==> config.mk <==
export PLATFORM = asap7
export DESIGN_NAME = unidad_multiciclo
export DESIGN_NICKNAME = d
export VERILOG_FILES = /design/src/rtl/unidad_multiciclo.sv
export SDC_FILE = /design/constraint.sdc
export NUM_CORES = 1
export LEC_CHECK = 0
export BUFFER_PORTS_ARGS = -buffer_cell BUFx3_ASAP7_75t_R
export CAP_MARGIN = 15
export CORE_UTILIZATION = 35
export CORNER = TC
export DETAILED_ROUTE_END_ITERATION = 8
export PLACE_DENSITY = 0.56
export SLEW_MARGIN = 10
export SYNTH_ARGS = -nofsm -noshare
export SYNTH_HDL_FRONTEND = slang
export SYNTH_SLANG_ARGS = --single-unit
==> constraint.sdc <==
# times in ps, capacitances in fF
create_clock -name clk -period 290 [get_ports clk]
set_clock_uncertainty 10 [all_clocks]
set_input_delay 29 -clock clk [delete_from_list [all_inputs] [get_ports clk]]
set_output_delay 29 -clock clk [all_outputs]
set_load 0.5 [all_outputs]
==> src/rtl/unidad_multiciclo.sv <==
// Multicycle main control FSM for the MIPS datapath: sequences fetch, decode,
// execute, memory and write-back over a shared memory port and ALU.
module unidad_multiciclo #(
  parameter int unsigned WAIT_MAX = 15
) (
  input  logic       clk,
  input  logic       rst,
  input  logic [5:0] op,
  input  logic       zero,
  input  logic       mem_ready,
  output logic       pcen,
  output logic       iord,
  output logic       memread,
  output logic       memwrite,
  output logic       irwrite,
  output logic       regdst,
  output logic       memreg,
  output logic       regwrite,
  output logic       alusrca,
  output logic [1:0] alusrcb,
  output logic       pcsrc,
  output logic [2:0] alop,
  output logic [3:0] state,
  output logic       illegal,
  output logic       memerr
);

  localparam int unsigned CW = 8;

  typedef enum logic [3:0] {
    FETCH  = 4'd0,
    DECODE = 4'd1,
    MEMADR = 4'd2,
    MEMRD  = 4'd3,
    MEMWB  = 4'd4,
    MEMWR  = 4'd5,
    RTEX   = 4'd6,
    RTWB   = 4'd7,
    BEQEX  = 4'd8,
    IMMEX  = 4'd9,
    IMMWB  = 4'd10
  } state_t;

  state_t         st, nst;
  logic [CW-1:0]  cnt, cnt_nxt;
  logic           waiting, timeout;

  // Timeout counts stalled cycles in a memory state; mem_ready always wins.
  assign waiting = ((st == FETCH) || (st == MEMRD) || (st == MEMWR)) && !mem_ready;
  assign timeout = waiting && (cnt == CW'(WAIT_MAX - 1));
  assign cnt_nxt = (waiting && !timeout) ? cnt + CW'(1) : '0;
  assign state   = st;

  always_ff @(posedge clk or posedge rst) begin
    if (rst) begin
      st  <= FETCH;
      cnt <= '0;
    end else begin
      st  <= nst;
      cnt <= cnt_nxt;
    end
  end

  always_comb begin
    nst      = st;
    pcen     = 1'b0;
    iord     = 1'b0;
    memread  = 1'b0;
    memwrite = 1'b0;
    irwrite  = 1'b0;
    regdst   = 1'b0;
    memreg   = 1'b0;
    regwrite = 1'b0;
    alusrca  = 1'b0;
    alusrcb  = 2'b00;
    pcsrc    = 1'b0;
    alop     = 3'b000;
    illegal  = 1'b0;
    memerr   = 1'b0;
    case (st)
      FETCH: begin
        memread = 1'b1;
        alusrcb = 2'b01;
        if (mem_ready) begin
          irwrite = 1'b1;
          pcen    = 1'b1;
          nst     = DECODE;
        end
      end
      DECODE: begin
        alusrcb = 2'b11;
        case (op)
          6'b100011, 6'b101011:                         nst = MEMADR;
          6'b000000:                                    nst = RTEX;
          6'b000100:                                    nst = BEQEX;
          6'b001000, 6'b001100, 6'b001010, 6'b001101:   nst = IMMEX;
          default: begin
            illegal = 1'b1;
            nst     = FETCH;
          end
        endcase
      end
      MEMADR: begin
        alusrca = 1'b1;
        alusrcb = 2'b10;
        nst     = (op == 6'b100011) ? MEMRD : MEMWR;
      end
      MEMRD: begin
        memread = 1'b1;
        iord    = 1'b1;
        if (mem_ready) nst = MEMWB;
      end
      MEMWB: begin
        regwrite = 1'b1;
        memreg   = 1'b1;
        nst      = FETCH;
      end
      MEMWR: begin
        memwrite = 1'b1;
        iord     = 1'b1;
        if (mem_ready) nst = FETCH;
      end
      RTEX: begin
        alusrca = 1'b1;
        alop    = 3'b111;
        nst     = RTWB;
      end
      RTWB: begin
        regwrite = 1'b1;
        regdst   = 1'b1;
        nst      = FETCH;
      end
      BEQEX: begin
        alusrca = 1'b1;
        alop    = 3'b001;
        pcsrc   = 1'b1;
        pcen    = zero;
        nst     = FETCH;
      end
      IMMEX: begin
        alusrca = 1'b1;
        alusrcb = 2'b10;
        case (op)
          6'b001100: alop = 3'b101;
          6'b001010: alop = 3'b010;
          6'b001101: alop = 3'b110;
          default:   alop = 3'b000;
        endcase
        nst = IMMWB;
      end
      IMMWB: begin
        regwrite = 1'b1;
        nst      = FETCH;
      end
      default: nst = FETCH;
    endcase
    // A timed-out access is dropped: no request, no PC/IR update.
    if (timeout) begin
      memerr   = 1'b1;
      memread  = 1'b0;
      memwrite = 1'b0;
      nst      = FETCH;
    end
    if (rst) begin
      {pcen, iord, memread, memwrite, irwrite, regdst, memreg, regwrite} = '0;
      {alusrca, alusrcb, pcsrc, alop, illegal, memerr} = '0;
    end
  end

endmodule

==> results.json, run 1 <==
{
  "wl_per_cell_microns": 1.560,
  "clkLatencyLatePin_ps": 41,
  "start_util_pct": 36.56,
  "syn_avg_cell_area_sq_um": 0.1273,
  "synth.area.top_cells": "DFFASRHQNx1, AND3x4, NAND2x1",
  "netlist_area_sq_um": 17.19,
  "power_density_nw_per_um2": 14920,
  "ioPinCount": 31,
  "fillers": 242,
  "final_nets": 213,
  "hpwl_microns": 291.2,
  "fin_ws_ps": -20.44,
  "die_x_microns": 9.008,
  "place_ws_ps": 12.79,
  "vias": 1510,
  "synth_largest_area_cell": "DFFASRHQNx1",
  "grt_pass1_vias": 1353,
  "drtIter0Drc": 36,
  "setup_viol": 11,
  "yosys_register_bits": 12,
  "syn_inst": 135,
  "synthDistinctLibCells": 33,
  "hold_viol": 0,
  "ant_nets": 0,
  "ir_worst_vdd_uv": 3263,
  "final_max_slew_viol_count": 0,
  "critPathArrivalTime_ps": 271,
  "clock-sinks": 12,
  "m4_wirelength_microns": 45,
  "cts_made_buffers": 3,
  "syn2layout_area_growth_pct": 46.73,
  "die-area_sq_um": 81.14,
  "wl_m3_microns": 182,
  "stdcell_area_sq_um": 25.22,
  "grt_usage_pct": 6.010,
  "fp-row-count": 25,
  "status": "finished, violations left",
  "period_needed_ps": 310.4,
  "cts_tree": "done",
  "cap_violations": 0,
  "synth_warnings": 1,
  "drt-m2-wl_microns": 155,
  "avgViaCountPerCell": 5.992,
  "drc": 0,
  "violations": "setup timing",
  "tightest_slew_ps": 51.03,
  "antenna-diode-count": 0,
  "gr-total-overflow": 0,
  "drtPass1Iterations": 4,
  "routed_wl_microns": 393,
  "core_region_area_sq_um": 47.02,
  "final_cells": 252,
  "grt_pass1_wl_microns": 611,
  "critPathLaunchType": "register",
  "p_leak_nw": 23.90,
  "utilization_pct": 53.64,
  "holdCritPathClass": "in2async",
  "yosysTopAreaCellShare_pct": 26.46,
  "cp.required_ps": 251,
  "grt_max_degree": 14,
  "slew_headroom_pct": 84.05,
  "clkTransAtPathRegs_ps": 24,
  "period_share_pct": 107.0,
  "fmax_mhz": 3221,
  "rsz0062_at_grt": "yes",
  "place_area_sq_um": 21.84,
  "crit_type": "reg2out",
  "dp_cells": 227,
  "root_buffer": "BUFx2",
  "drive_above_1_share_pct": 54.46,
  "die_y_microns": 9.008,
  "htree_levels": 1,
  "fin_setup_tns_ps": -122.5,
  "portBuffers": 30,
  "cp_max_fo": 5,
  "gp_congestion": 0.5079,
  "seq_area_frac_synth_pct": 26.46,
  "reg2reg_setup_slack_ps": 11,
  "endpoint_kind": "output pin",
  "cts_max_path_buffers": 2
}
## registers in the layout, indices dropped and copies added (netlist names)
name and cells:
cnt 8, state 4
## timing repair
item	CTS	global route
endpoints found under the setup margin	11	20
setup buffers	9	12
gates cloned	1	1
resized for setup	9	13
pin swaps	8	8
hold buffers	0	0
## logic make-up (layout without fill, tap and decap cells)
logic type / Yosys count / in the layout / share of synthesized area, %
buf+inv: 24 / 80 / 9.584
xor+xnor: 4 / 4 / 3.817
simple gates: 66 / 66 / 40.03
compound gates: 28 / 28 / 19.85
flops: 12 / 12 / 26.46
other cells: 1 / 12 / 0.2545
## critical path, cell delays in order (launching register included)
cell and delay, ps:
DFFASRHQNx1 73, BUFx6f 28, OR5x1 53, AND2x4 25
OA211x2 31, BUFx3 18
## per-stage QoR
| stage | total power, mW | hold slack [ps] |
|---|---|---|
| 6_report | 0.3762 | 10.63 |
| 4_1_cts | 0.3364 | 10.41 |
| 2_1_floorplan | 0.2027 | 36.81 |
| 3_5_place_dp | 0.2566 | 61.46 |
| 3_3_place_gp | 0.2558 | 60.75 |
| 5_1_grt | 0.3891 | 12.04 |
## worst paths after layout
path	from	endpoint	cells past startpoint
max in group asynchronous	rst	cnt[5]$_DFF_PP0_	3
min	rst	state[0]$_DFFE_PP0P_	3
max	state[0]$_DFFE_PP0P_	memread	5
max reg2reg	state[0]$_DFFE_PP0P_	cnt[4]$_DFF_PP0_	6
min reg2reg	cnt[6]$_DFF_PP0_	cnt[6]$_DFF_PP0_	2
min in group clk	op[3]	state[3]$_DFFE_PP0P_	4
## report_power, final
part	internal, mW	switching (mW)
Clock	0.0221	0.0170
Combinational	0.167	0.115
Sequential	0.0462	0.00984
Total	0.235	0.141
## placed cells by master (no fill, tap or decap), types with 2 or more instances in the layout
cell type	count
OAI21x1	2
XOR2x2	2
AND3x1	4
AND4x1	5
AND3x4	7
NAND2x1	9
TIEHIx1	12
OA211x2	3
OR2x2	5
INVx1	10
BUFx6f	7
INVx2	3
OA21x2	7
AND2x4	2
AOI21x1	7
AND5x1	4
AND2x2	6
DFFASRHQNx1	12
OR4x1	5
NAND2x2	2
OA31x2	2
OR5x1	3
BUFx3	52
BUFx2	3
OR3x1	7
NOR2x1	4
AO21x1	4
## metal layers
| layer | vias up | part of all wire (%) | global-route usage (%) |
|---|---|---|---|
| M3 | 83 | 46 | 11.28 |
| M7 | - | 0 | 0 |
| M2 | 813 | 39 | 13.86 |
| M6 | 0 | 0 | 0 |
| M5 | 0 | 2.5 | 1.690 |
| M4 | 13 | 11 | 2.552 |
| M1 | 601 | - | - |
## cells in the mapped netlist
master       number
AND3x4            5
NAND2x1          11
INVx4             1
AND5x1            5
AO211x2           1
AND3x1            6
OA211x2           3
BUFx6f            3
AND2x2            8
BUFx2             4
OR4x1             5
NOR3x1            1
OR5x1             3
INVx1            11
OA21x2            7
AO21x1            4
OA31x2            2
XNOR2x2           1
OAI21x1           2
BUFx3             2
TIEHIx1           1
INVx2             3
AO32x1            1
OR2x2             5
XOR2x2            2
NAND3x1           1
DFFASRHQNx1      12
AOI21x1           7
OR3x1             7
XOR2x1            1
AND4x1            5
NOR2x1            4
AO221x2           1
## cell type report
type,count,area (sq um),share of cell area (%)
tap,50,1.458,5.780
inverter,15,0.7727,3.064
clock buffer,4,0.3937,1.561
sequential,12,4.549,18.03
tie,12,0.5249,2.081
timing repair buffer,61,5.934,23.53
multi-input combinational,98,11.59,45.95
Power figures use the tool's default switching activity.
==> run 2: changes to the inputs <==
- CELL_PAD_IN_SITES_DETAIL_PLACEMENT: unset -> 1
- CELL_PAD_IN_SITES_GLOBAL_PLACEMENT: unset -> 2
- CORE_UTILIZATION: 35 -> 34
- PLACE_DENSITY: 0.56 -> 0.79
- SLEW_MARGIN: 10 -> 20
==> run 2 against run 1 <==
Net effect: largest cell class unchanged; setup slack got worse by 6.5 ps; flip-flop and latch count did not move; largest power group unchanged; design area fell by 2.0%; non-clock buffer count fell by 4; wire length rose by 8.1%; die area rose by 2.3%; hold slack got worse by 5.3 ps; combinational power fell by 2%; critical path depth rose by 1; final cell count fell by 0.79%; critical endpoint unchanged; the flow still finishes with violations (setup timing).
==> results.json, run 2 (synthesis results as in run 1) <==
{
  "status": "finished, violations left",
  "violations": "setup timing",
  "fp-row-count": 26,
  "start_util_pct": 34.62,
  "fin_ws_ps": -26.92,
  "p_leak_nw": 23.21,
  "gr-total-overflow": 0,
  "slowest_stage": "DFFASRHQNx1",
  "grt_usage_pct": 6.760,
  "ioPinCount": 31,
  "cap_violations": 0,
  "die-area_sq_um": 82.99,
  "reg2reg_setup_slack_ps": 4,
  "fmax_mhz": 3155,
  "r2r-end": "cnt[2]$_DFF_PP0_",
  "vias": 1507,
  "period_needed_ps": 316.9,
  "layout_commonest_cell": "BUFx3",
  "final_cell_mix": "BUFx3, DFFASRHQNx1, TIEHIx1, INVx1, NAND2x1",
  "syn2layout_area_growth_pct": 43.76,
  "drc": 0,
  "fin_setup_tns_ps": -135.6,
  "period_share_pct": 109.3,
  "utilization_pct": 49.77,
  "hpwl_microns": 322.1,
  "worstPathCellList": "BUFx3 -> XOR2x1 -> OR4x1 -> AND2x4 -> OA211x2 -> BUFx3",
  "timing.rr.start": "state[2]$_DFFE_PP0P_",
  "critPathLaunchType": "register",
  "cts_tree": "done",
  "antenna-diode-count": 0,
  "drtIter0Drc": 25,
  "slew_headroom_pct": 83.24,
  "routed_wl_microns": 425,
  "grt_pass1_vias": 1556,
  "avgViaCountPerCell": 6.028,
  "htree_levels": 1,
  "setup_viol": 13,
  "cp_common_cell": "BUFx3",
  "gp_congestion": 0.5028,
  "cp_max_fo": 4,
  "hold_viol": 0,
  "critPathArrivalTime_ps": 278,
  "clkLatencyLatePin_ps": 42,
  "drtPass1Iterations": 3,
  "multiInputGateArea_sq_um": 11.40,
  "dp_cells": 229,
  "regArea_sq_um": 4.549,
  "core_region_area_sq_um": 49.66,
  "die_y_microns": 9.110,
  "ir_worst_vdd_uv": 2572,
  "regMostFlops": "cnt",
  "clkTransAtPathRegs_ps": 24,
  "cts_max_path_buffers": 2,
  "root_buffer": "BUFx2",
  "r2r_cells": 7,
  "largest_reg_flops": 8,
  "endpoint_kind": "output pin",
  "cp_slowest_stage_delay_ps": 64,
  "final_cells": 250,
  "cts_made_buffers": 3,
  "final_nets": 209,
  "holdCritPathClass": "in2async",
  "power_density_nw_per_um2": 14950,
  "crit_type": "reg2out",
  "p_total_mw": 0.3696,
  "grt_pass1_wl_microns": 704,
  "cp.required_ps": 251,
  "clock-sinks": 12,
  "hold_buffers": 0,
  "ant_nets": 0,
  "rsz0062_at_grt": "yes",
  "drive_above_1_share_pct": 54.04,
  "tightest_slew_ps": 53.64,
  "fillers": 357,
  "hold_ws_ps": 5.351,
  "final_max_slew_viol_count": 0,
  "grt_max_degree": 19,
  "portBuffers": 30,
  "die_x_microns": 9.110,
  "wl_per_cell_microns": 1.700
}
## run 2: area by class of cell
cell class	instances	share of cell area, %
flip-flops and latches	12	18.41
well taps	52	6.136
repair buffers	57	22.42
inverters	15	3.186
tie cells	12	2.124
clock buffers	4	1.593
multi-input cells	98	46.14
## run 2: metal layers
layer / vias up / global-route usage, % / part of all wire, % / wire [microns]
M2: 829 / 14.86 / 39 / 166
M5: 0 / 1.719 / 3.3 / 14
M4: 16 / 2.312 / 8.5 / 36
M3: 68 / 13.81 / 49 / 208
M7: - / 0 / 0 / 0
M1: 594 / - / - / -
M6: 0 / 0 / 0 / 0
## run 2: how the worst max path moves through the flow
stage / cells after the start / slack, ps / from / to
floorplan: 5 / 32 / state[0]$_DFFE_PP0P_ / state[0]$_DFFE_PP0P_
global placement: 5 / 16 / state[2]$_DFFE_PP0P_ / memread
detailed placement: 5 / 12 / state[2]$_DFFE_PP0P_ / memread
CTS: 6 / -25 / state[2]$_DFFE_PP0P_ / memread
global route: 6 / -38 / state[2]$_DFFE_PP0P_ / memread
finish: 6 / -27 / state[2]$_DFFE_PP0P_ / memread
## run 2: worst max-delay path, delay by kind of cell (launching register included)
kind                   cells  cell delay, ps
AND/OR/NAND/NOR            2              72
buffers and inverters      2              44
flip-flops                 1              64
AO/OA/AOI/OAI              1              31
XOR/XNOR                   1              24
## run 2: timing repair
action,in CTS,in global routing
pin swaps,7,4
cloned,1,0
setup buffers,14,2
endpoints found under the setup margin,12,21
endpoints found under the hold margin,0,0
gates resized for setup,15,6
## run 2: where the power goes
group	switching, mW	internal [mW]
sequential	0.00927	0.0462
clock	0.0165	0.0221
combinational	0.117	0.159
total	0.142	0.227
## run 2: through the flow
step	cell area (sq um)	setup WS, ps
finish	24.71	-26.92
global route	24.71	-37.72
CTS	24.22	-25.21
detailed placement	21.84	11.68
global placement	21.84	15.88
floorplan	17.67	31.96
==> run 3: changes to the inputs <==
- CORE_UTILIZATION: 34 -> 31
- PLACE_DENSITY: 0.79 -> 0.76
- RECOVER_POWER: unset -> 100
- clock period: 290 -> 270 ps (I/O delays scaled with it)
==> run 3 against run 2 <==
Net effect: design area increased by 4.4%; clock-buffer cell count unchanged; first-iteration DRC count decreased by 84%; critical endpoint unchanged; clock power increased by 8.5%; die area increased by 7.5%; non-clock buffer count increased by 12; final cell count increased by 5.6%; register-to-register slack got worse by 22 ps; wire length increased by 12%; the flow still finishes with violations (setup timing); hold slack improved by 10 ps; critical path depth decreased by 1; flip-flop and latch count unchanged.
==> results.json, run 3 (synthesis results as in run 1) <==
{
  "status": "finished, violations left",
  "violations": "setup timing",
  "ant_nets": 0,
  "gp_congestion": 0.5134,
  "clkTransAtPathRegs_ps": 25,
  "rsz0062_at_grt": "yes",
  "grt_max_degree": 14,
  "final_cell_mix": "BUFx3, INVx1, DFFASRHQNx1, TIEHIx1",
  "cts_made_buffers": 3,
  "p_leak_nw": 25.05,
  "wl_per_cell_microns": 1.807,
  "hpwl_microns": 367.3,
  "cp-startpoint": "state[0]$_DFFE_PP0P_",
  "r2r_cells": 6,
  "drc": 0,
  "reg2reg_setup_slack_ps": -18,
  "m4_wirelength_microns": 26,
  "top_layer": "M5",
  "crit_type": "reg2out",
  "vias": 1584,
  "cts_tree": "done",
  "stdcell_area_sq_um": 25.79,
  "cts_max_path_buffers": 2,
  "fmax_mhz": 3191,
  "critPathLaunchType": "register",
  "layout_commonest_cell": "BUFx3",
  "gr-total-overflow": 0,
  "period_needed_ps": 313.3,
  "wl_m3_microns": 267,
  "timing.rr.start": "state[0]$_DFFE_PP0P_",
  "final_nets": 221,
  "largest_reg_flops": 8,
  "portBuffers": 30,
  "place_ws_ps": -7.198,
  "drtIter0Drc": 4,
  "holdCritPathClass": "in2reg",
  "drtPass1Iterations": 2,
  "grt_usage_pct": 6.677,
  "clkLatencyLatePin_ps": 42,
  "root_buffer": "BUFx2",
  "clock-sinks": 12,
  "period_share_pct": 116.1,
  "htree_levels": 1,
  "holdPathStages": 4,
  "die_y_microns": 9.446,
  "routed_wl_microns": 477,
  "r2r-end": "cnt[2]$_DFF_PP0_",
  "drt-m2-wl_microns": 166,
  "die_x_microns": 9.446,
  "cp.required_ps": 233,
  "grt_pass1_wl_microns": 756,
  "avgViaCountPerCell": 6.000,
  "slew_headroom_pct": 75.20,
  "regMostFlops": "cnt",
  "start_util_pct": 31.87,
  "setup_viol": 26,
  "drive_above_1_share_pct": 55.24,
  "antenna-diode-count": 0,
  "cp-endpoint": "memread",
  "place_area_sq_um": 22.63,
  "hold_viol": 0,
  "syn2layout_area_growth_pct": 50.04,
  "final_max_slew_viol_count": 0,
  "ioPinCount": 31,
  "cap_violations": 0,
  "ir_worst_vdd_uv": 3551,
  "cp_max_fo": 4,
  "core_region_area_sq_um": 53.93,
  "critPathArrivalTime_ps": 276,
  "grt_pass1_vias": 1576,
  "power_density_nw_per_um2": 15860,
  "fp-row-count": 27,
  "fin_ws_ps": -43.34,
  "endpoint_kind": "output pin",
  "die-area_sq_um": 89.23,
  "tightest_slew_ps": 79.35
}
-- run 3: worst min-delay path by stage --
stage | start | slack, ps | endpoint
2_1_floorplan | rst | 35 | cnt[0]$_DFF_PP0_
3_3_place_gp | rst | 31 | state[1]$_DFFE_PP0P_
3_5_place_dp | rst | 31 | state[1]$_DFFE_PP0P_
4_1_cts | op[3] | 16 | state[3]$_DFFE_PP0P_
5_1_grt | op[3] | 15 | state[3]$_DFFE_PP0P_
6_report | op[3] | 16 | state[3]$_DFFE_PP0P_
-- run 3: what timing repair did --
action / in CTS / in global routing
hold buffers: 2 / 0
cloned: 1 / 0
endpoints found under the hold margin: 6 / 0
gates resized for setup: 13 / 9
setup buffers: 11 / 6
pin swaps: 8 / 6
setup endpoints to repair: 23 / 28
-- run 3: area by class of cell --
cell class,instances,area (sq um)
Tie cell,12,0.5249
Timing Repair Buffer,69,6.357
Clock buffer,4,0.3937
Inverter,15,0.7144
Tap cell,54,1.575
Sequential cell,12,4.549
Multi-Input combinational cell,98,11.68
Fill cell,395,28.14
-- run 3: power breakdown --
part	internal (mW)	switching [mW]	total, mW
registers	0.0496	0.00982	0.0594
logic	0.177	0.131	0.308
clock network	0.0237	0.0182	0.0419
total	0.250	0.159	0.409
-- run 3: through the flow --
step | total power, mW | setup TNS, ps | utilization (%) | instances | hold WS (ps)
2_1_floorplan | 0.2177 | 0 | - | 146 | 34.81
3_3_place_gp | 0.2870 | -2.680 | 41.96 | 240 | 30.78
3_5_place_dp | 0.2912 | -14.04 | 41.96 | 240 | 31.04
4_1_cts | 0.3802 | -518.8 | 46.09 | 258 | 15.87
5_1_grt | 0.4247 | -684.1 | 47.82 | 264 | 15.39
6_report | 0.4089 | -504.3 | 47.82 | 264 | 15.56
-- run 3: routing by layer --
layer  track usage (%)  up-vias
M4               1.434       24
M7                   0        -
M3               15.76       69
M6                   0        0
M2               12.99      873
M5               1.643        0
M1                   -      618
-- run 3: critical path, stage by stage (launching register included) --
cell and delay [ps]:
DFFASRHQNx1 72, BUFx3 30, OR5x1 56, AND2x4 27, OA211x2 31, BUFx3 18
